This design was run with modified .lib files in place of the original ASAP7 PDK's. Gate delays, capacitances and power were changed (see the excerpt below), so these are not the results of the original ASAP7. The PDK's .lef, .gds and wire RC files are unchanged.

[src/rtl/seq_monitor_if.sv]
// Sample bus between a 9-state counter and its sequence monitor, plus monitor status.
// Latency: none; wires only.
// Backpressure: none; in_valid qualifies each sample and there is no ready.
interface seq_monitor_if #(
   parameter int ERR_W = 8,
   parameter int LAP_W = 8
);
   // Sample side, driven by the counter or test harness.
   logic             in_valid;
   logic [3:0]       seq_in;
   logic             clear;

   // Status side, driven by the monitor.
   logic             locked;
   logic             err_pulse;
   logic             illegal_pulse;
   logic             lap_pulse;
   logic [ERR_W-1:0] err_count;
   logic [LAP_W-1:0] lap_count;

   // Counter / harness view.
   modport master (
      output in_valid, seq_in, clear,
      input  locked, err_pulse, illegal_pulse, lap_pulse, err_count, lap_count
   );

   // Monitor view.
   modport slave (
      input  in_valid, seq_in, clear,
      output locked, err_pulse, illegal_pulse, lap_pulse, err_count, lap_count
   );
endinterface

[src/rtl/seq_monitor.sv]
// Checks the 0,9,A,C,7,D,4,5,6 counter sequence: locks on, flags breaks, counts laps and errors.
// Latency: 1 cycle; every status output is registered on the edge that samples seq_in.
// Backpressure: none; edges with in_valid low are ignored entirely.
module seq_monitor #(
   parameter int LOCK_CNT = 3,
   parameter int ERR_W    = 8,
   parameter int LAP_W    = 8
) (
   input  logic          clk,
   input  logic          reset,
   seq_monitor_if.slave  mon
);

   typedef enum logic [1:0] {
      SEARCH = 2'd0,
      TRACK  = 2'd1,
      LOCKED = 2'd2
   } state_t;

   state_t           state;
   state_t           state_nxt;

   // prev holds the sequence index (0..8) of the last legal sample, not the raw code.
   logic [3:0]       prev;
   logic [3:0]       prev_nxt;
   logic [3:0]       good;
   logic [3:0]       good_nxt;

   logic             legal;
   logic [3:0]       idx;
   logic [3:0]       succ_prev;
   logic             match;
   logic [4:0]       good_inc;
   logic             lock_hit;

   logic             err_nxt;
   logic             illegal_nxt;
   logic             lap_nxt;

   logic             locked_q;
   logic             err_q;
   logic             illegal_q;
   logic             lap_q;
   logic [ERR_W-1:0] err_cnt;
   logic [LAP_W-1:0] lap_cnt;

   // Map the raw 4-bit code to its position in the sequence; the seven unused codes are illegal.
   always_comb begin
      legal = 1'b1;
      idx   = 4'd0;
      case (mon.seq_in)
         4'b0000: idx = 4'd0;
         4'b1001: idx = 4'd1;
         4'b1010: idx = 4'd2;
         4'b1100: idx = 4'd3;
         4'b0111: idx = 4'd4;
         4'b1101: idx = 4'd5;
         4'b0100: idx = 4'd6;
         4'b0101: idx = 4'd7;
         4'b0110: idx = 4'd8;
         default: legal = 1'b0;
      endcase
   end

   // Expected next index wraps 8 -> 0; match implies the sample was legal.
   assign succ_prev = (prev == 4'd8) ? 4'd0 : prev + 4'd1;
   assign match     = legal && (idx == succ_prev);
   // One extra bit so the compare cannot alias when good is at its ceiling.
   assign good_inc  = {1'b0, good} + 5'd1;
   assign lock_hit  = (good_inc == 5'(LOCK_CNT));

   // State register: FSM state plus the tracking context it reasons about.
   always_ff @(posedge clk or posedge reset) begin
      if (reset) begin
         state <= SEARCH;
         prev  <= 4'd0;
         good  <= 4'd0;
      end else begin
         state <= state_nxt;
         prev  <= prev_nxt;
         good  <= good_nxt;
      end
   end

   // Next-state logic: illegal codes always fall back to SEARCH, keeping prev untouched.
   always_comb begin
      state_nxt = state;
      prev_nxt  = prev;
      good_nxt  = good;
      if (mon.in_valid) begin
         if (!legal) begin
            state_nxt = SEARCH;
            good_nxt  = 4'd0;
         end else begin
            case (state)
               SEARCH: begin
                  // First legal code only seeds prev; it proves nothing yet.
                  prev_nxt  = idx;
                  good_nxt  = 4'd0;
                  state_nxt = TRACK;
               end
               TRACK: begin
                  prev_nxt = idx;
                  if (match) begin
                     good_nxt = good_inc[3:0];
                     if (lock_hit) begin
                        state_nxt = LOCKED;
                     end
                  end else begin
                     good_nxt = 4'd0;
                  end
               end
               LOCKED: begin
                  prev_nxt = idx;
                  if (!match) begin
                     // Any wrong legal code, including a repeat, drops lock but keeps tracking from it.
                     good_nxt  = 4'd0;
                     state_nxt = TRACK;
                  end
               end
               default: begin
                  state_nxt = SEARCH;
                  good_nxt  = 4'd0;
               end
            endcase
         end
      end
   end

   // Output decode: pulse conditions for this sample, registered below.
   always_comb begin
      err_nxt     = 1'b0;
      illegal_nxt = 1'b0;
      lap_nxt     = 1'b0;
      if (mon.in_valid) begin
         illegal_nxt = !legal;
         if (state == LOCKED) begin
            // An illegal code while locked is one error, not two.
            err_nxt = !match;
            lap_nxt = match && (idx == 4'd0);
         end
      end
   end

   // Status registers: pulses, lock flag and saturating counters; clear beats increment.
   always_ff @(posedge clk or posedge reset) begin
      if (reset) begin
         locked_q  <= 1'b0;
         err_q     <= 1'b0;
         illegal_q <= 1'b0;
         lap_q     <= 1'b0;
         err_cnt   <= '0;
         lap_cnt   <= '0;
      end else begin
         locked_q  <= (state_nxt == LOCKED);
         err_q     <= err_nxt;
         illegal_q <= illegal_nxt;
         lap_q     <= lap_nxt;
         if (mon.clear) begin
            err_cnt <= '0;
         end else if (err_nxt && (err_cnt != {ERR_W{1'b1}})) begin
            err_cnt <= err_cnt + 1'b1;
         end
         if (mon.clear) begin
            lap_cnt <= '0;
         end else if (lap_nxt && (lap_cnt != {LAP_W{1'b1}})) begin
            lap_cnt <= lap_cnt + 1'b1;
         end
      end
   end

   assign mon.locked        = locked_q;
   assign mon.err_pulse     = err_q;
   assign mon.illegal_pulse = illegal_q;
   assign mon.lap_pulse     = lap_q;
   assign mon.err_count     = err_cnt;
   assign mon.lap_count     = lap_cnt;

   // A lap needs a correct transition and an error needs a wrong one, so they are exclusive.
   a_lap_err_exclusive: assert property (@(posedge clk) disable iff (reset)
      !(mon.lap_pulse && mon.err_pulse));

endmodule

[src/flat_wrapper.sv]
// flat-port wrapper written by rule: the top's interface ports become plain ports
module seq_monitor_flat 
#(
   parameter int LOCK_CNT = 3,
   parameter int ERR_W    = 8,
   parameter int LAP_W    = 8
)
  (clk, reset, mon_in_valid, mon_seq_in, mon_clear, mon_locked, mon_err_pulse, mon_illegal_pulse, mon_lap_pulse, mon_err_count, mon_lap_count);
  seq_monitor_if #(.ERR_W(ERR_W), .LAP_W(LAP_W)) mon_i ();
  input  logic clk;
  input  logic reset;
  input wire logic [$bits(mon_i.in_valid)-1:0] mon_in_valid;
  input wire logic [$bits(mon_i.seq_in)-1:0] mon_seq_in;
  input wire logic [$bits(mon_i.clear)-1:0] mon_clear;
  output wire logic [$bits(mon_i.locked)-1:0] mon_locked;
  output wire logic [$bits(mon_i.err_pulse)-1:0] mon_err_pulse;
  output wire logic [$bits(mon_i.illegal_pulse)-1:0] mon_illegal_pulse;
  output wire logic [$bits(mon_i.lap_pulse)-1:0] mon_lap_pulse;
  output wire logic [$bits(mon_i.err_count)-1:0] mon_err_count;
  output wire logic [$bits(mon_i.lap_count)-1:0] mon_lap_count;
  assign mon_i.in_valid = mon_in_valid;
  assign mon_i.seq_in = mon_seq_in;
  assign mon_i.clear = mon_clear;
  assign mon_locked = mon_i.locked;
  assign mon_err_pulse = mon_i.err_pulse;
  assign mon_illegal_pulse = mon_i.illegal_pulse;
  assign mon_lap_pulse = mon_i.lap_pulse;
  assign mon_err_count = mon_i.err_count;
  assign mon_lap_count = mon_i.lap_count;
  seq_monitor #(.LOCK_CNT(LOCK_CNT), .ERR_W(ERR_W), .LAP_W(LAP_W)) u_core (.clk(clk), .reset(reset), .mon(mon_i));
endmodule
[config.mk]
export PLATFORM = asap7
export DESIGN_NAME = seq_monitor_flat
export DESIGN_NICKNAME = d
export VERILOG_FILES = /design/src/rtl/seq_monitor_if.sv /design/src/rtl/seq_monitor.sv /design/src/flat_wrapper.sv
export SDC_FILE = /design/constraint.sdc
export NUM_CORES = 1
export LEC_CHECK = 0
export BUFFER_PORTS_ARGS = -buffer_cell BUFx4_ASAP7_75t_R
export CAP_MARGIN = 10
export CORE_ASPECT_RATIO = 1.1
export CORE_MARGIN = 1.2
export CORE_UTILIZATION = 63
export CORNER = TC
export CTS_CLUSTER_DIAMETER = 40
export CTS_CLUSTER_SIZE = 24
export DETAILED_ROUTE_END_ITERATION = 8
export HOLD_SLACK_MARGIN = 10.0
export PLACE_DENSITY = 0.84
export SLEW_MARGIN = 10
export SYNTH_ARGS = -nofsm -noshare
export SYNTH_HDL_FRONTEND = slang
export SYNTH_SLANG_ARGS = --single-unit
export TC_NLDM_LIB_FILES = /design/modified/asap7sc7p5t_AO_RVT_TT_nldm_211120.lib /design/modified/asap7sc7p5t_INVBUF_RVT_TT_nldm_220122.lib /design/modified/asap7sc7p5t_OA_RVT_TT_nldm_211120.lib /design/modified/asap7sc7p5t_SIMPLE_RVT_TT_nldm_211120.lib /design/modified/asap7sc7p5t_SEQ_RVT_TT_nldm_220123.lib
[constraint.sdc]
# times in ps, capacitances in fF
create_clock -name clk -period 595 [get_ports clk]
set_clock_uncertainty 20 [all_clocks]
set_input_delay 29.75 -clock clk [delete_from_list [all_inputs] [get_ports clk]]
set_output_delay 29.75 -clock clk [all_outputs]
set_load 1 [all_outputs]
[asap7_excerpts/config.mk]
# Excerpt of asap7/config.mk
# A value set with ?= is a default, which the design's own settings replace.
export DONT_USE_CELLS          = *x1p*_ASAP7* *xp*_ASAP7*
export DONT_USE_CELLS          += SDF* ICG*
export IO_PLACER_H             ?= M4
export IO_PLACER_V             ?= M5
export MIN_ROUTING_LAYER       ?= M2
export MIN_CLK_ROUTING_LAYER   ?= M4
export MAX_ROUTING_LAYER       ?= M7
[asap7_excerpts/tech.lef]
# Excerpt of asap7/lef/asap7_tech_1x_201209.lef
LAYER M1
  TYPE ROUTING ;
  DIRECTION VERTICAL ;
  PITCH 0.036 ;
  WIDTH 0.018 ;
END M1
LAYER M2
  TYPE ROUTING ;
  DIRECTION HORIZONTAL ;
  WIDTH 0.018 ;
  PITCH 0.045 0.036 ;
END M2
LAYER M3
  TYPE ROUTING ;
  DIRECTION VERTICAL ;
  PITCH 0.036 ;
  WIDTH 0.018 ;
END M3
LAYER M4
  TYPE ROUTING ;
  DIRECTION HORIZONTAL ;
  PITCH 0.048 ;
  WIDTH 0.024 ;
END M4
LAYER M5
  TYPE ROUTING ;
  DIRECTION VERTICAL ;
  PITCH 0.048 ;
  WIDTH 0.024 ;
END M5
LAYER M6
  TYPE ROUTING ;
  DIRECTION HORIZONTAL ;
  PITCH 0.064 ;
  WIDTH 0.032 ;
END M6
LAYER M7
  TYPE ROUTING ;
  DIRECTION VERTICAL ;
  PITCH 0.064 ;
  WIDTH 0.032 ;
  TYPE ROUTING ;
  DIRECTION VERTICAL ;
END M7
# Excerpt of asap7/lef/asap7sc7p5t_28_R_1x_220121a.lef
SITE asap7sc7p5t
  CLASS CORE ;
  SIZE 0.054 BY 0.270 ;
END asap7sc7p5t
[asap7_excerpts/setRC.tcl]
# Excerpt of asap7/setRC.tcl
# Resistance in kohm and capacitance in fF, per um of wire. Final timing uses extracted values instead.
set_layer_rc -layer M2 -resistance 4.62311E-02 -capacitance 1.84542E-01
set_layer_rc -layer M3 -resistance 3.63251E-02 -capacitance 1.53955E-01
set_layer_rc -layer M4 -resistance 2.03083E-02 -capacitance 1.89434E-01
set_layer_rc -layer M5 -resistance 1.93005E-02 -capacitance 1.71593E-01
set_layer_rc -layer M6 -resistance 1.18619E-02 -capacitance 1.76146E-01
set_layer_rc -layer M7 -resistance 1.25311E-02 -capacitance 1.47030E-01
set_wire_rc -signal -resistance 3.23151E-02 -capacitance 1.73323E-01
set_wire_rc -clock -resistance 5.13971E-02 -capacitance 1.44549E-01
[asap7_excerpts/modified/cells.lib]
/* Modified .lib (not the original ASAP7 values) */
/* An excerpt, not the whole library; the values are the modified ones that the flow read. Cells:
   for some kinds of gate, the type with the most total area after synthesis of run 1. Some cells of
   the worst setup path after synthesis of run 1 are included. Delay tables are given for some arcs
   of that path, cut to the rows and columns near its slews and loads. Where several tables fit an
   arc's edges, the slowest sets its delay; tables that set no delay on this path are left out.
   Further tables are examples, with their first few index points only. All files have the units and
   conditions of the first. Everything else is left out. */
/* /design/modified/asap7sc7p5t_AO_RVT_TT_nldm_211120.lib (modified) */
library (asap7sc7p5t_AO_RVT_TT_nldm_211120) {
  delay_model : table_lookup;
  capacitive_load_unit (1,ff);
  leakage_power_unit : "1pW";
  time_unit : "1ps";
  voltage_unit : "1V";
  nom_voltage : 0.7;
  lu_table_template (delay_template_7x7_x1) {
    variable_1 : input_net_transition;
    variable_2 : total_output_net_capacitance;
  }
  power_lut_template (power_template_7x7_x1) {
    variable_1 : input_transition_time;
    variable_2 : total_output_net_capacitance;
  }
  cell (AO31x2_ASAP7_75t_R) {
    area : 0.23328;
    leakage_power () {
      value : 489.961;
    }
    pin (Y) {
      direction : output;
      function : "(A1 * A2 * A3) + (B)";
      max_capacitance : 92.16;
      internal_power () {
        related_pin : "B";
        when : "(!A1 * !A2 * !A3)";
        rise_power (power_template_7x7_x1) {
          index_1 ("5, 10");
          index_2 ("1.44, 2.88");
          values ( \
            "0.112977, 0.119615", \
            "0.10593, 0.112156" \
          );
        }
      }
    }
    pin (A1) {
      direction : input;
      capacitance : 0.897124;
    }
    pin (A2) {
      direction : input;
      capacitance : 0.835061;
    }
    pin (A3) {
      direction : input;
      capacitance : 0.826727;
    }
    pin (B) {
      direction : input;
      capacitance : 0.738538;
    }
  }
  cell (AOI211x1_ASAP7_75t_R) {
    area : 0.17496;
    pin (Y) {
      direction : output;
      function : "(!A1 * !B * !C) + (!A2 * !B * !C)";
      max_capacitance : 46.08;
      timing () {
        related_pin : "A2";
        timing_sense : negative_unate;
        timing_type : combinational;
        cell_rise (delay_template_7x7_x1) {
          index_1 ("5, 10, 20");
          index_2 ("1.44, 2.88, 5.76");
          values ( \
            "13.1473, 19.4422, 31.9495", \
            "14.0656, 20.3951, 32.9213", \
            "15.6425, 22.0166, 34.5901" \
          );
        }
      }
    }
    pin (A1) {
      direction : input;
      capacitance : 0.665295;
    }
    pin (A2) {
      direction : input;
      capacitance : 0.733097;
    }
    pin (B) {
      direction : input;
      capacitance : 0.713344;
    }
    pin (C) {
      direction : input;
      capacitance : 0.780994;
    }
  }
}
/* /design/modified/asap7sc7p5t_INVBUF_RVT_TT_nldm_220122.lib (modified) */
library (asap7sc7p5t_INVBUF_RVT_TT_nldm_211120) {
  lu_table_template (delay_template_7x7_x1) {
    variable_1 : input_net_transition;
    variable_2 : total_output_net_capacitance;
  }
  power_lut_template (power_template_7x7_x1) {
    variable_1 : input_transition_time;
    variable_2 : total_output_net_capacitance;
  }
  cell (BUFx2_ASAP7_75t_R) {
    area : 0.0729;
    leakage_power () {
      value : 216.917;
    }
    pin (Y) {
      direction : output;
      function : "A";
      max_capacitance : 92.16;
    }
    pin (A) {
      direction : input;
      capacitance : 0.635792;
    }
  }
  cell (BUFx3_ASAP7_75t_R) {
    area : 0.08748;
    pin (Y) {
      direction : output;
      function : "A";
      max_capacitance : 92.16;
      timing () {
        related_pin : "A";
        timing_sense : positive_unate;
        timing_type : combinational;
        cell_rise (delay_template_7x7_x1) {
          index_1 ("40, 80, 160");
          index_2 ("5.76, 11.52, 23.04");
          values ( \
            "24.5704, 30.5733, 42.2398", \
            "30.0642, 36.0717, 47.7599", \
            "37.5168, 43.5379, 55.186" \
          );
        }
      }
    }
    pin (A) {
      direction : input;
      capacitance : 0.749212;
    }
  }
  cell (INVx1_ASAP7_75t_R) {
    area : 0.04374;
    leakage_power () {
      value : 89.5279;
    }
    pin (Y) {
      direction : output;
      function : "!A";
      max_capacitance : 46.08;
      timing () {
        related_pin : "A";
        timing_sense : negative_unate;
        timing_type : combinational;
        cell_rise (delay_template_7x7_x1) {
          index_1 ("5, 10, 20");
          index_2 ("0.72, 1.44");
          values ( \
            "5.73293, 8.16824", \
            "7.22047, 9.6412", \
            "9.62236, 12.6729" \
          );
        }
      }
      internal_power () {
        related_pin : "A";
        rise_power (power_template_7x7_x1) {
          index_1 ("5, 10, 20");
          index_2 ("0.72, 1.44");
          values ( \
            "0.0838874, 0.0860823", \
            "0.0802035, 0.0822742", \
            "0.0789118, 0.0802208" \
          );
        }
      }
    }
    pin (A) {
      direction : input;
      capacitance : 0.533138;
    }
  }
}
/* /design/modified/asap7sc7p5t_OA_RVT_TT_nldm_211120.lib (modified) */
library (asap7sc7p5t_OA_RVT_TT_nldm_211120) {
  lu_table_template (delay_template_7x7_x1) {
    variable_1 : input_net_transition;
    variable_2 : total_output_net_capacitance;
  }
  cell (OA211x2_ASAP7_75t_R) {
    area : 0.11664;
    pin (Y) {
      direction : output;
      function : "(A1 * B * C) + (A2 * B * C)";
      max_capacitance : 92.16;
      timing () {
        related_pin : "B";
        timing_sense : positive_unate;
        timing_type : combinational;
        when : "(A1 * A2 * C)";
        cell_fall (delay_template_7x7_x1) {
          index_1 ("10, 20");
          index_2 ("1.44, 2.88");
          values ( \
            "51.5696, 57.2293", \
            "56.1901, 61.8226" \
          );
        }
      }
    }
    pin (A1) {
      direction : input;
      capacitance : 0.444164;
    }
    pin (A2) {
      direction : input;
      capacitance : 0.470386;
    }
    pin (B) {
      direction : input;
      capacitance : 0.358369;
    }
    pin (C) {
      direction : input;
      capacitance : 0.368053;
    }
  }
  cell (OA21x2_ASAP7_75t_R) {
    area : 0.10206;
    leakage_power () {
      value : 494.345;
    }
    pin (Y) {
      direction : output;
      function : "(A1 * B) + (A2 * B)";
      max_capacitance : 92.16;
    }
    pin (A1) {
      direction : input;
      capacitance : 0.504762;
    }
    pin (A2) {
      direction : input;
      capacitance : 0.532251;
    }
    pin (B) {
      direction : input;
      capacitance : 0.521115;
    }
  }
}
/* /design/modified/asap7sc7p5t_SIMPLE_RVT_TT_nldm_211120.lib (modified) */
library (asap7sc7p5t_SIMPLE_RVT_TT_nldm_211120) {
  lu_table_template (delay_template_7x7_x1) {
    variable_1 : input_net_transition;
    variable_2 : total_output_net_capacitance;
  }
  cell (AND3x1_ASAP7_75t_R) {
    area : 0.08748;
    leakage_power () {
      value : 154.163;
    }
    pin (Y) {
      direction : output;
      function : "(A * B * C)";
      max_capacitance : 46.08;
    }
    pin (A) {
      direction : input;
      capacitance : 0.524882;
    }
    pin (B) {
      direction : input;
      capacitance : 0.492183;
    }
    pin (C) {
      direction : input;
      capacitance : 0.491538;
    }
  }
  cell (AND3x2_ASAP7_75t_R) {
    area : 0.10206;
    pin (Y) {
      direction : output;
      function : "(A * B * C)";
      max_capacitance : 92.16;
      timing () {
        related_pin : "C";
        timing_sense : positive_unate;
        timing_type : combinational;
        cell_rise (delay_template_7x7_x1) {
          index_1 ("5, 10, 20");
          index_2 ("1.44, 2.88, 5.76");
          values ( \
            "31.6048, 36.2782, 44.1022", \
            "32.7114, 37.4073, 45.198", \
            "34.6633, 39.3498, 47.1552" \
          );
        }
      }
    }
    pin (A) {
      direction : input;
      capacitance : 0.525508;
    }
    pin (B) {
      direction : input;
      capacitance : 0.490216;
    }
    pin (C) {
      direction : input;
      capacitance : 0.519861;
    }
  }
  cell (MAJx2_ASAP7_75t_R) {
    area : 0.13122;
    leakage_power () {
      value : 326.424;
    }
    pin (Y) {
      direction : output;
      function : "(A * B) + (A * C) + (B * C)";
      max_capacitance : 92.16;
      timing () {
        related_pin : "A";
        timing_sense : positive_unate;
        timing_type : combinational;
        cell_rise (delay_template_7x7_x1) {
          index_1 ("5, 10, 20");
          index_2 ("1.44, 2.88");
          values ( \
            "25.7317, 30.2977", \
            "27.4833, 32.0402", \
            "31.3242, 35.8633" \
          );
        }
      }
    }
    pin (A) {
      direction : input;
      capacitance : 0.501999;
    }
    pin (B) {
      direction : input;
      capacitance : 0.947276;
    }
    pin (C) {
      direction : input;
      capacitance : 0.805568;
    }
  }
  cell (NAND2x1_ASAP7_75t_R) {
    area : 0.08748;
    leakage_power () {
      value : 126.817;
    }
    pin (Y) {
      direction : output;
      function : "(!A) + (!B)";
      max_capacitance : 46.08;
      timing () {
        related_pin : "A";
        timing_sense : negative_unate;
        timing_type : combinational;
        cell_rise (delay_template_7x7_x1) {
          index_1 ("5, 10");
          index_2 ("0.72, 1.44");
          values ( \
            "9.02808, 11.6069", \
            "10.5205, 13.184" \
          );
        }
      }
    }
    pin (A) {
      direction : input;
      capacitance : 1.0892;
    }
    pin (B) {
      direction : input;
      capacitance : 1.08936;
    }
  }
  cell (NOR2x1_ASAP7_75t_R) {
    area : 0.08748;
    leakage_power () {
      value : 113.247;
    }
    pin (Y) {
      direction : output;
      function : "(!A * !B)";
      max_capacitance : 46.08;
      timing () {
        related_pin : "A";
        timing_sense : negative_unate;
        timing_type : combinational;
        cell_rise (delay_template_7x7_x1) {
          index_1 ("5, 10, 20");
          index_2 ("0.72, 1.44, 2.88");
          values ( \
            "9.11622, 11.872, 17.301", \
            "10.5931, 13.3707, 18.8279", \
            "12.938, 16.0287, 21.5152" \
          );
        }
      }
    }
    pin (A) {
      direction : input;
      capacitance : 1.14155;
    }
    pin (B) {
      direction : input;
      capacitance : 1.15959;
    }
  }
  cell (OR2x2_ASAP7_75t_R) {
    area : 0.08748;
    pin (Y) {
      direction : output;
      function : "(A) + (B)";
      max_capacitance : 92.16;
      timing () {
        related_pin : "A";
        timing_sense : positive_unate;
        timing_type : combinational;
        cell_fall (delay_template_7x7_x1) {
          index_1 ("20, 40, 80");
          index_2 ("1.44, 2.88");
          values ( \
            "22.9063, 25.7838", \
            "26.8102, 29.712", \
            "32.5312, 35.6045" \
          );
        }
      }
    }
    pin (A) {
      direction : input;
      capacitance : 0.46618;
    }
    pin (B) {
      direction : input;
      capacitance : 0.479103;
    }
  }
  cell (OR4x1_ASAP7_75t_R) {
    area : 0.10206;
    leakage_power () {
      value : 177.654;
    }
    pin (Y) {
      direction : output;
      function : "(A) + (B) + (C) + (D)";
      max_capacitance : 46.08;
    }
    pin (A) {
      direction : input;
      capacitance : 0.548481;
    }
    pin (B) {
      direction : input;
      capacitance : 0.507707;
    }
    pin (C) {
      direction : input;
      capacitance : 0.503955;
    }
    pin (D) {
      direction : input;
      capacitance : 0.521853;
    }
  }
  cell (TIEHIx1_ASAP7_75t_R) {
    area : 0.04374;
    leakage_power () {
      value : 1.39416;
    }
    pin (H) {
      direction : output;
      function : "1";
    }
  }
  cell (XNOR2x2_ASAP7_75t_R) {
    area : 0.16038;
    leakage_power () {
      value : 335.883;
    }
    pin (Y) {
      direction : output;
      function : "(A * B) + (!A * !B)";
      max_capacitance : 92.16;
      timing () {
        related_pin : "A";
        timing_sense : positive_unate;
        timing_type : combinational;
        when : "B";
        cell_rise (delay_template_7x7_x1) {
          index_1 ("5, 10");
          index_2 ("1.44, 2.88");
          values ( \
            "21.6738, 25.3315", \
            "22.8165, 26.4738" \
          );
        }
      }
    }
    pin (A) {
      direction : input;
      capacitance : 0.933749;
    }
    pin (B) {
      direction : input;
      capacitance : 0.902734;
    }
  }
}
/* /design/modified/asap7sc7p5t_SEQ_RVT_TT_nldm_220123.lib (modified) */
library (asap7sc7p5t_SEQ_RVT_TT_nldm_220123) {
  lu_table_template (delay_template_7x7) {
    variable_1 : input_net_transition;
    variable_2 : total_output_net_capacitance;
  }
  power_lut_template (passive_power_template_7x1) {
    variable_1 : input_transition_time;
  }
  cell (DFFASRHQNx1_ASAP7_75t_R) {
    area : 0.37908;
    leakage_power () {
      value : 614.622;
    }
    pin (QN) {
      direction : output;
      function : "IQN";
      max_capacitance : 46.08;
      timing () {
        related_pin : "CLK";
        timing_sense : non_unate;
        timing_type : rising_edge;
        cell_fall (delay_template_7x7) {
          index_1 ("5, 10");
          index_2 ("2.88, 5.76");
          values ( \
            "72.5934, 87.0969", \
            "74.461, 88.9645" \
          );
        }
      }
    }
    pin (CLK) {
      direction : input;
      capacitance : 0.407351;
      internal_power () {
        when : "(!D * !RESETN * !SETN * !QN)";
        rise_power (passive_power_template_7x1) {
          index_1 ("5, 10, 20");
          values ( \
            "0.275024, 0.272031, 0.267005" \
          );
        }
      }
    }
    pin (D) {
      direction : input;
      capacitance : 0.494278;
    }
    pin (RESETN) {
      direction : input;
      capacitance : 0.651015;
    }
    pin (SETN) {
      direction : input;
      capacitance : 0.949916;
    }
    ff (IQN,IQNN) {
      clear : "!SETN";
      clocked_on : "CLK";
      next_state : "!D";
      preset : "!RESETN";
    }
  }
}
(results with the modified .lib)
# After elaboration in Yosys (flattened, before gate mapping)

Index checks and enable logic that the tools add are counted.

Latch bits: 0
Memory bits (read-only): 0
Input port bits: 8
Memories kept: 0
Memory bits (writable): 0
Output and inout bits: 20
Register bits after elaboration: 30

Muxes and demuxes: 22
Shift-type cells: 0
Divide/modulo/power cells: 0
$mul: 0
$lt $le $gt $ge: 0
Reduce and logical (&&, ||, !) cells: 15
$add $sub $neg: 4
Bitwise operators: 0
Equal/unequal tests: 17

Operators with widths:

| cell                                                                  | number |
|---|---|
| 8-bit 2-to-1 mux                                                      | 4 |
| 4-bit one-hot mux with 8 select lines                                 | 1 |
| 4-bit equality test, second input constant                            | 5 |
| 8-bit by 1-bit adder with 8-bit output, second input constant         | 2 |
| 4-bit by 3-bit equality test with 1-bit output, second input constant | 4 |
| 4-bit 2-to-1 mux                                                      | 4 |
| 8-bit inequality test, second input constant                          | 2 |
| 2-bit 2-to-1 mux                                                      | 5 |
| 9-bit OR reduction                                                    | 1 |
| 4-bit zero test                                                       | 2 |
| 4-bit one-hot mux with 2 select lines                                 | 1 |
| 1-bit 2-to-1 mux                                                      | 6 |
| 2-bit one-hot mux with 3 select lines                                 | 1 |
| 4-bit by 1-bit adder with 5-bit output, second input constant         | 1 |
| 5-bit by 2-bit equality test with 1-bit output, second input constant | 1 |
| 4-bit by 1-bit adder with 4-bit output, second input constant         | 1 |
| 2-bit equality test, second input constant                            | 2 |
| 4-bit equality test                                                   | 1 |
| 1-bit logical AND                                                     | 4 |
| 2-bit nonzero test                                                    | 2 |
| 3-bit inequality test, second input constant                          | 1 |
| 3-bit AND reduction                                                   | 1 |
| 3-bit OR reduction                                                    | 1 |
| 2-bit by 1-bit equality test with 1-bit output, second input constant | 1 |
| other kinds (3)                                                       | 4 |

# Logic depth before layout (Yosys ltp)

Gate-level depths: netlist of run 1.

Word-level depth: 10
Mapped depth: 10
Gate-level depth less buffers: 7

# Worst setup path after synthesis of run 1

OpenSTA, ideal clock, no wires.

Path kind: register -> register
Start point: register u_core.prev[1]
End point: register u_core.lap_cnt[4] (netlist: u_core.mon.lap_count[4])
Required time: 552.8 ps
Arrival time: 340.9 ps
Stages on the path, launching flop included: 9
Path slack: 212.0 ps
Cells stage by stage: DFFASRHQNx1 OR2x2 OR5x1 OA211x2 OR4x1 AOI211x1 BUFx3 AO31x2 AND3x2

Cells in the longest elaborated chain, start to end: 9

Ends and longest elaborated chain:

| item                                                                          | line               | source |
|---|---|---|
| start: declaration                                                            | seq_monitor.sv:24  | `logic [3:0] prev;` |
| start signal: assignment                                                      | seq_monitor.sv:80  | `prev <= prev_nxt;` |
| 4-bit by 1-bit adder with 4-bit output or 4-bit equality test (tied branches) | seq_monitor.sv:66  | `assign succ_prev = (prev == 4'd8) ? 4'd0 : prev + 4'd1;` |
| 4-bit 2-to-1 mux *                                                            | seq_monitor.sv:66  |  |
| 4-bit equality test *                                                         | seq_monitor.sv:67  | `assign match = legal && (idx == succ_prev);` |
| 1-bit logical AND *                                                           | seq_monitor.sv:67  |  |
| 1-bit logical AND *                                                           | seq_monitor.sv:140 | `lap_nxt = match && (idx == 4'd0);` |
| 1-bit 2-to-1 mux *                                                            | seq_monitor.sv:137 | `if (state == LOCKED) begin` |
| 1-bit 2-to-1 mux *                                                            | seq_monitor.sv:135 | `if (mon.in_valid) begin` |
| 1-bit logical AND *                                                           | seq_monitor.sv:166 | `end else if (lap_nxt && (lap_cnt != {LAP_W{1'b1}})) begin` |
| 2-bit nonzero test (no line) *                                                | -                  |  |
| end signal: assignment                                                        | seq_monitor.sv:167 | `lap_cnt <= lap_cnt + 1'b1;` |
| end: declaration                                                              | seq_monitor.sv:45  | `logic [LAP_W-1:0] lap_cnt;` |

Every way passes the cells marked *; elsewhere a longest branch is shown, timed or not.
A chain may end at the register's enable or synchronous reset.

# Worst setup path in the final report of run 1

Start point: register u_core.prev[1]
End point: register u_core.lap_cnt[1] (netlist: u_core.mon.lap_count[1])

The elaborated chain is that of the path after synthesis.

# Cells and area after synthesis of run 1, for the excerpt's cell types

Cells by type:

| library cell     | number | total area (sq um) |
|---|---|---|
| DFFASRHQNx1      | 30     | 11.372 |
| INVx1            | 42     | 1.837 |
| AO31x2           | 6      | 1.400 |
| NAND2x1          | 16     | 1.400 |
| AND3x1           | 15     | 1.312 |
| OA21x2           | 11     | 1.123 |
| OR4x1            | 10     | 1.021 |
| OA211x2          | 7      | 0.816 |
| NOR2x1           | 9      | 0.787 |
| AOI211x1         | 4      | 0.700 |
| OR2x2            | 7      | 0.612 |
| BUFx2            | 8      | 0.583 |
| BUFx3            | 4      | 0.350 |
| XNOR2x2          | 2      | 0.321 |
| AND3x2           | 3      | 0.306 |
| MAJx2            | 2      | 0.262 |
| TIEHIx1          | 1      | 0.044 |
| other types (14) | 61     | 6.488 |
| total            | 238    | 30.735 |

# Worst setup path after synthesis of run 1, arc by arc

OpenSTA, ideal clock, no wires.

Path kind: register -> register
Clock arrival at the launching flip-flop: 0.0 ps

Arc by arc:

| library cell | timing arc | transitions  | slew at the input (ps) | output load (fF) | arc delay (ps) |
|---|---|---|---|---|---|
| DFFASRHQNx1  | CLK -> QN  | rise -> fall | 0.0                    | 5.65             | 84.7 |
| OR2x2        | A -> Y     | fall -> fall | 60.2                   | 1.71             | 30.3 |
| OR5x1        | E -> Y     | fall -> fall | 11.2                   | 0.35             | 37.3 |
| OA211x2      | B -> Y     | fall -> fall | 11.3                   | 0.50             | 48.5 |
| OR4x1        | C -> Y     | fall -> fall | 17.8                   | 1.89             | 37.6 |
| AOI211x1     | A2 -> Y    | fall -> rise | 18.6                   | 4.75             | 30.0 |
| BUFx3        | A -> Y     | rise -> rise | 51.8                   | 6.49             | 26.9 |
| AO31x2       | A1 -> Y    | rise -> rise | 18.3                   | 0.52             | 16.5 |
| AND3x2       | C -> Y     | rise -> rise | 7.4                    | 0.49             | 29.1 |

Arrival time: 340.9 ps
Required time: 552.8 ps
Path slack: 212.0 ps

(results with the modified .lib)
==> results.toml, run 1 <==
[timing]
fin_crit_ps = 432
fin_crit_sh = 0.727
max_slew_margin = 0.390
slew_violations = 0
rsz0062_at_grt = "no"
hold_viol = 0
setup_viol_count_final = 0
tns_ps = 0
max_freq_ghz = 2.31
worstMarginPinSlew_ps = 195

[cts]
cts_resized = 0
numCtsBuffers = 5
htreeDepth = 2
cts_num_sinks = 30
clockBufferDepth = 2
clk_latency_ps = 39
cts_tree = "built"
cts-root-buf = "BUFx2"
cts_setup_buffers = 0
clkTransAtPathRegs_ps = 22

[logic_synthesis]
ys_ff_latch = 30
syn_inst = 238
seq_area_frac_synth = 0.370
synthFlopType = "DFFASRHQNx1"
ys_types = 31
syn_avg_cell_area_um2 = 0.129
ys.warnings.count = 1
async_flop_share = 1.00
synth_area_um2 = 30.7

[critical_path]
path_class = "register to register"
cp.arrival_ps = 435
endpoint_kind = "register"
crit_path_start_kind = "register"
crit_end = "u_core.mon.lap_count[1]"
crit_required_ps = 597
reg2reg_depth = 7
reg2reg_to = "u_core.mon.lap_count[1]"
crit_path_start = "u_core.prev[1]"
timing.rr.start = "u_core.prev[1]"
rrSetupSlack_ps = 163
worstPathMaxFanout = 18

[layout]
n_antenna_cell = 0
area_delta_synth_final_pct = 18.6
fin_cells = 348
final_cell_mix = "INVx1 (42), DFFASRHQNx1 (30), TIEHIx1 (30)"
layout_commonest_cell = "INVx1"
final_layout_size_suffix_gt1_frac = 0.314
nets = 303
final_design_area_no_fill_um2 = 36.5

[grt]
grt_pass1_vias = 2118
grt_start_max_net_pins = 31
grt.overflow.total = 0
grt_pass1_wl_um = 946
grt_util_all_layers = 0.0813

[job]
maxCapViolCount = 0

[route]
vias = 2343
ant_nets = 0
viasPerCell = 6.73
wire_per_inst_um = 1.60
m3_length_um = 287
drt_pass1_iterations = 4
drtIter0Drc = 22
wl_m4_um = 62
wl_um = 557
drc = 0
m2Wirelength_um = 191

[power]
ir_worst_vdd_v = 0.00108
power_leakage_nw = 52.5
power_density_nw_per_um2 = 3180

[run_status]
status = "complete, no violations"

[placement]
placed_cell_area_um2 = 35.3
io_buffers = 27
dp.cells = 334
dp_hpwl_um = 416
gp_congestion = 0.540

[floorplanning]
initial_core_util = 0.665
core_region_area_um2 = 46.2
die_h_um = 9.73
die-area_um2 = 88.1
fp-row-count = 26
die_w_um = 9.06
io-pin-count = 28

[worst_hold_path]
hp-class = "primary input to async pin"
-- logic make-up after synthesis --
kind of cell | after synthesis | share of synthesized area
AO/OA/AOI/OAI | 55 | 0.230
XOR/XNOR | 4 | 0.0209
adder cells (fa/ha/maj) | 2 | 0.00854
buffers and inverters | 55 | 0.0920
flip-flops | 30 | 0.370
other | 1 | 0.00142
AND/OR/NAND/NOR | 91 | 0.277
-- per-stage QoR --
| stage | utilization | power [W] | hold slack [ps] | setup WS (ps) |
|---|---|---|---|---|
| after CTS | 0.788 | 0.000116 | 11.6 | 165 |
| after floorplan | - | 0.0000781 | 2.81 | 212 |
| after global routing | 0.788 | 0.000121 | 10.4 | 152 |
| after global placement | 0.764 | 0.0000814 | 24.9 | 171 |
| after detailed placement | 0.764 | 0.0000817 | 25.5 | 169 |
| final | 0.788 | 0.000116 | 11.8 | 163 |
-- cells in the mapped netlist, types with 7 or more instances --
library cell,n,area (um^2)
OR4x1,10,1.02
OR5x1,8,0.933
OA21x2,11,1.12
OA211x2,7,0.816
AO21x1,14,1.22
BUFx2,8,0.583
INVx1,42,1.84
DFFASRHQNx1,30,11.4
AND3x1,15,1.31
AND2x2,9,0.787
OR2x2,7,0.612
AND4x1,7,0.714
NAND2x1,16,1.40
NOR2x1,9,0.787
-- state kept, by name, summed over array words and instances (netlist names) --
| signal | count |
|---|---|
| u_core.mon.lap_pulse | 1 |
| u_core.mon.err_count | 8 |
| u_core.mon.illegal_pulse | 1 |
| u_core.good | 4 |
| u_core.mon.lap_count | 8 |
| u_core.mon.err_pulse | 1 |
| u_core.mon.locked | 1 |
| u_core.state | 2 |
| u_core.prev | 4 |
-- power by group --
part	switching [W]	leakage [nW]	internal, W
Sequential	0.00000526	9.42	0.0000421
Combinational	0.0000193	42.0	0.0000148
Clock	0.0000208	1.11	0.0000137
-- layout make-up --
class                           instances  area [um^2]
Multi-Input combinational cell        152         16.5
Sequential cell                        30         11.4
Fill cell                             238         9.80
Timing Repair Buffer                   33         3.19
Inverter                               43         1.90
Tap cell                               52         1.52
Tie cell                               30         1.31
Clock buffer                            7        0.598
Clock inverter                          1       0.0729
-- timing repair --
item / in CTS / in global routing
hold buffers: 6 / 0
endpoints found under the setup margin: 0 / 0
hold endpoints to repair: 7 / 0
-- worst max-delay path: stages (launching register included) --
cell and delay, ps:
DFFASRHQNx1 95, OR2x2 32, OR5x1 38, OA211x2 49
OR4x1 39, AOI211x1 67, AND5x1 61, AO21x1 13
-- worst min-delay path by stage --
stage                  startpoint                 endpoint  slack, ps  cells after the start
detailed placement      mon_clear  u_core.mon.err_count[6]         26                      2
global placement        mon_clear  u_core.mon.err_count[6]         25                      2
floorplan               mon_clear  u_core.mon.err_count[6]          3                      1
global route        mon_seq_in[2]           u_core.prev[2]         10                      4
CTS                 mon_seq_in[2]           u_core.prev[2]         12                      4
finish                      reset  u_core.mon.lap_count[7]         12                      2
-- routing by layer --
metal	global-route usage	part of all wire
M2	0.182	0.34
M3	0.164	0.52
M4	0.0269	0.11
M5	0.0220	0.029
M6	0	0
M7	0	0
Note: power is estimated with default switching activity, not from simulation.
==> run 2, diff against run 1 <==
--- a/config.mk
+++ b/config.mk
@@ -9,13 +9,13 @@
 export CAP_MARGIN = 10
 export CORE_ASPECT_RATIO = 1.1
 export CORE_MARGIN = 1.2
-export CORE_UTILIZATION = 63
+export CORE_UTILIZATION = 59
 export CORNER = TC
 export CTS_CLUSTER_DIAMETER = 40
 export CTS_CLUSTER_SIZE = 24
 export DETAILED_ROUTE_END_ITERATION = 8
 export HOLD_SLACK_MARGIN = 10.0
-export PLACE_DENSITY = 0.84
+export PLACE_DENSITY = 0.79
 export SLEW_MARGIN = 10
 export SYNTH_ARGS = -nofsm -noshare
 export SYNTH_HDL_FRONTEND = slang
==> constraint.sdc (replaced) <==
# times in ps, capacitances in fF
create_clock -name clk -period 400 [get_ports clk]
set_clock_uncertainty 20 [all_clocks]
set_input_delay 20 -clock clk [delete_from_list [all_inputs] [get_ports clk]]
set_output_delay 20 -clock clk [all_outputs]
set_load 1 [all_outputs]
(results with the modified .lib)
==> run 2 against run 1 <==
Effect of this change:
- clock power is 44% higher
- global-route usage fell by 0.28 points
- final cell count is 2.6% higher
- sequential cell count is the same
- sequential power rose by 46%
- clock-buffer cell count unchanged
- routed wire length grew 3.4%
- sequential share of layout area shrank 0.50 points
==> results.toml, run 2 (same netlist as run 1, synthesis figures left out) <==
[run_status]
status = "complete, no violations"

[timing]
tns_ps = 0
fin_ws_ps = 26.4
max_slew_margin = 0.409
slew_violations = 0
max_freq_ghz = 2.68
hold_viol = 0
fin_crit_ps = 374
worstMarginPinSlew_ps = 189
setup_viol_count_final = 0
fin_crit_sh = 0.934
rsz0062_at_grt = "no"

[critical_path]
worstPathMaxFanout = 15
endpoint_kind = "register"
cp.arrival_ps = 374
crit_path_start_kind = "register"
path_class = "register to register"
crit_required_ps = 401
rrSetupSlack_ps = 26

[cts]
clkTransAtPathRegs_ps = 21
cts_tree = "built"
cts-root-buf = "BUFx2"
htreeDepth = 2
numCtsBuffers = 5
cts_setup_buffers = 0
cts_resized = 0
clk_latency_ps = 38
postCtsHoldBufs = 9
cts_num_sinks = 30
clockBufferDepth = 2

[grt]
grt.overflow.total = 0
grt_util_all_layers = 0.0785
grt_pass1_wl_um = 954
grt_pass1_vias = 2137
grt_start_max_net_pins = 31

[power]
ir_worst_vdd_v = 0.00139
power_leakage_nw = 53.7
finalPower_w = 0.000174
power_density_nw_per_um2 = 4700

[route]
wl_um = 576
wire_per_inst_um = 1.61
drt_pass1_iterations = 2
drtIter0Drc = 33
viasPerCell = 6.66
ant_nets = 0
vias = 2379
drc = 0

[layout]
fillers = 287
nets = 310
fin_util = 0.747
multi_input_area_um2 = 16.5
final_cell_mix = "INVx1 (43), DFFASRHQNx1 (30), TIEHIx1 (30)"
layout_commonest_cell = "INVx1"
seq_area_um2 = 11.4
area_delta_synth_final_pct = 20.5
final_layout_size_suffix_gt1_frac = 0.327
n_antenna_cell = 0
final_design_area_no_fill_um2 = 37.0

[floorplanning]
fp-row-count = 27
die-area_um2 = 92.5
die_w_um = 9.28
die_h_um = 9.97
io-pin-count = 28
initial_core_util = 0.620
core_region_area_um2 = 49.6

[placement]
dp_hpwl_um = 426
gp_congestion = 0.540
preCtsSetupSlack_ps = 33.5
io_buffers = 27
placed_cell_area_um2 = 35.8

[job]
maxCapViolCount = 0

[worst_hold_path]
hp-class = "primary input to register"
[run 2: cell count changes in the layout (fill, tap and decap cells not counted)]
cell,previous run,this run
INVx3,1,0
BUFx4f,2,1
BUFx2,11,14
INVx1,42,43
BUFx5,0,1
BUFx3,0,4
[run 2: critical path, cell delays in order, from the launching register on]
cell and delay, ps:
DFFASRHQNx1 76, OR2x2 29, OR5x1 38, OA211x2 49, OR4x1 39, AO211x2 27
BUFx3 26, AND4x1 24, AOI211x1 11, BUFx2 15
[run 2: per-layer routing]
layer | wire length (um) | GRT usage | up-vias | share of wire
M1 | - | - | 925 | -
M4 | 60 | 0.0283 | 14 | 0.10
M2 | 217 | 0.178 | 1271 | 0.38
M7 | 0 | 0 | - | 0
M3 | 285 | 0.154 | 169 | 0.49
M5 | 12 | 0.0211 | 0 | 0.021
M6 | 0 | 0 | 0 | 0
[run 2: path summary, 6_finish.rpt]
| kind | depth (start not counted) | startpoint | to |
|---|---|---|---|
| worst max-delay path | 9 | u_core.prev[0] | u_core.mon.err_count[6] |
| worst min-delay path | 5 | mon_in_valid | u_core.mon.locked |
| worst max register to register | 9 | u_core.prev[0] | u_core.mon.err_count[6] |
| worst min register to register | 1 | u_core.good[0] | u_core.good[0] |
| max in group asynchronous | 3 | reset | u_core.good[0] |
| min in group asynchronous | 3 | reset | u_core.prev[0] |
[run 2: final cells by class]
type	instances	share of cell area
clock buffer	7	0.0161
clock inverter	1	0.00118
inverter	43	0.0512
multi-input combinational	152	0.445
sequential	30	0.307
tap	54	0.0425
tie	30	0.0354
timing repair buffer	40	0.102
[run 2: report_power, final]
| part | switching (W) | leakage, nW | internal [W] |
|---|---|---|---|
| registers | 0.00000650 | 9.42 | 0.0000626 |
| logic | 0.0000307 | 43.2 | 0.0000244 |
| clock network | 0.0000289 | 1.05 | 0.0000209 |
[run 2: stage by stage]
step	std cells	hold slack (ps)
finish	357	11.8
global route	357	10.1
CTS	357	11.4
detailed placement	340	15.0
global placement	340	14.8
floorplan	267	-6.94
==> run 3, diff against run 2 <==
--- a/config.mk
+++ b/config.mk
@@ -9,13 +9,13 @@
 export CAP_MARGIN = 10
 export CORE_ASPECT_RATIO = 1.1
 export CORE_MARGIN = 1.2
-export CORE_UTILIZATION = 59
+export CORE_UTILIZATION = 53
 export CORNER = TC
 export CTS_CLUSTER_DIAMETER = 40
 export CTS_CLUSTER_SIZE = 24
 export DETAILED_ROUTE_END_ITERATION = 8
 export HOLD_SLACK_MARGIN = 10.0
-export PLACE_DENSITY = 0.79
+export PLACE_DENSITY = 0.75
 export SLEW_MARGIN = 10
 export SYNTH_ARGS = -nofsm -noshare
 export SYNTH_HDL_FRONTEND = slang
==> constraint.sdc (replaced) <==
# times in ps, capacitances in fF
create_clock -name clk -period 325 [get_ports clk]
set_clock_uncertainty 20 [all_clocks]
set_input_delay 16.25 -clock clk [delete_from_list [all_inputs] [get_ports clk]]
set_output_delay 16.25 -clock clk [all_outputs]
set_load 1 [all_outputs]
(results with the modified .lib)
==> run 3 against run 2 <==
Effect of this change:
- the run now ends with negative setup slack unresolved
- sequential cell count stayed put
- via count is 1.1% higher
- power is 33% higher
- die area is 8.4% higher
- routed wire length is 1.7% higher
- cell area is 7.8% higher
- fmax is 5.9% higher
- final cell count is 7.8% higher
- register-to-register slack worse by 54 ps
- critical endpoint is now u_core.mon.lap_count[1]
- highest routed layer unchanged
==> results.toml, run 3 (same netlist as run 1, synthesis figures left out) <==
[run_status]
status = "finished, violations left"
failed_checks = "negative setup slack"

[cts]
clk_latency_ps = 38
numCtsBuffers = 5
htreeDepth = 2
cts_num_sinks = 30
clockBufferDepth = 2
cts_tree = "built"
clkTransAtPathRegs_ps = 21
cts-root-buf = "BUFx2"

[placement]
gp_congestion = 0.535
io_buffers = 27
dp_hpwl_um = 438
dp.cells = 362

[critical_path]
worstPathCellList = "OR2x2 -> OR5x1 -> OA211x2 -> OR4x1 -> AOI211x1 -> BUFx6f -> AND5x1 -> AO21x1"
worstPathMaxFanout = 15
max_stage_delay_ps = 76
cp_slowest_cell = "DFFASRHQNx1"
endpoint_kind = "register"
crit_path_start_kind = "register"
path_class = "register to register"
crit_required_ps = 326
cp.arrival_ps = 353

[power]
power_density_nw_per_um2 = 5810
finalPower_w = 0.000232
ir_worst_vdd_v = 0.00164
power_leakage_nw = 62.7

[layout]
layout_commonest_cell = "INVx1"
final_layout_size_suffix_gt1_frac = 0.385
nets = 334
n_antenna_cell = 0
fin_cells = 385
final_cell_mix = "INVx1 (43), DFFASRHQNx1 (30), TIEHIx1 (30)"
area_delta_synth_final_pct = 29.9

[grt]
grt_start_max_net_pins = 31
grt_pass1_vias = 2225
grt_pass1_wl_um = 970
grt_util_all_layers = 0.0738
grt.overflow.total = 0

[route]
vias = 2404
wl_um = 586
viasPerCell = 6.24
ant_nets = 0
drc = 0
drtIter0Drc = 21
drt_pass1_iterations = 4
wire_per_inst_um = 1.52

[floorplanning]
initial_core_util = 0.547
die-area_um2 = 100
fp-row-count = 29
core_region_area_um2 = 56.2
die_w_um = 9.66
io-pin-count = 28
die_h_um = 10.4

[timing]
worstMarginPinSlew_ps = 196
slew_violations = 0
rsz0062_at_grt = "yes"
setup_viol_count_final = 22
fin_ws_ps = -27.7
max_slew_margin = 0.387
max_freq_ghz = 2.84
hold_viol = 0
tns_ps = -395
fin_crit_sh = 1.09
hold_ws_ps = 8.76
fin_crit_ps = 353

[job]
maxCapViolCount = 0

[worst_hold_path]
hp-class = "primary input to async pin"
## run 3: changes by cell type in the layout (fill, tap and decap cells not counted), sizes merged
cell  before  now
BUF       47   71
## run 3: layout make-up
type | count | area, um^2
clock buffers | 7 | 0.598
repair buffers | 64 | 6.34
flip-flops and latches | 30 | 11.4
tie cells | 30 | 1.31
fillers | 292 | 16.3
multi-input cells | 152 | 16.7
well taps | 58 | 1.69
clock inverters | 1 | 0.0437
inverters | 43 | 1.90
## run 3: what timing repair did
action	in CTS	in global routing
pin swaps	6	9
hold buffers	12	0
gates cloned	1	0
hold endpoints to repair	42	0
endpoints found under the setup margin	21	23
gates resized for setup	9	4
setup buffers	2	0
## run 3: stage by stage
stage	setup slack, ps	utilization	instance area (um^2)
floorplan	-50.8	-	32.1
global placement	-19.5	0.668	37.6
detailed placement	-24.1	0.668	37.6
CTS	-26.6	0.705	39.6
global route	-34.6	0.710	39.9
finish	-27.7	0.710	39.9
## run 3: power breakdown
| group | internal (W) | leakage [nW] | total (W) | switching (W) |
|---|---|---|---|---|
| clock | 0.0000257 | 1.05 | 0.0000604 | 0.0000347 |
| combinational | 0.0000442 | 52.2 | 0.0000891 | 0.0000448 |
| sequential | 0.0000771 | 9.42 | 0.0000826 | 0.00000549 |
## run 3: metal layers
layer,up-vias,track usage,routed length (um)
M7,-,0,0
M6,0,0,0
M5,0,0.0199,14
M4,21,0.0206,48
M3,111,0.166,325
M2,1299,0.148,198
M1,973,-,-
## run 3: critical path, delay by kind of cell (launching register included)
family | cells | cell delay (ps)
AOI/OAI and AO/OA | 3 | 81
buffers and inverters | 1 | 19
DFF | 1 | 76
and+or+nand+nor | 4 | 137
## run 3: worst paths after layout
check | startpoint | to | cells after the start | slack (ps)
max in group asynchronous | reset | u_core.mon.err_count[2] | 3 | 233
worst min register to register | u_core.good[0] | u_core.good[0] | 1 | 43
worst min-delay path | reset | u_core.mon.lap_pulse | 3 | 9
worst max register to register | u_core.prev[0] | u_core.mon.lap_count[1] | 8 | -28
worst max-delay path | u_core.prev[0] | u_core.mon.lap_count[1] | 8 | -28
min in group clk | mon_seq_in[2] | u_core.prev[2] | 5 | 14
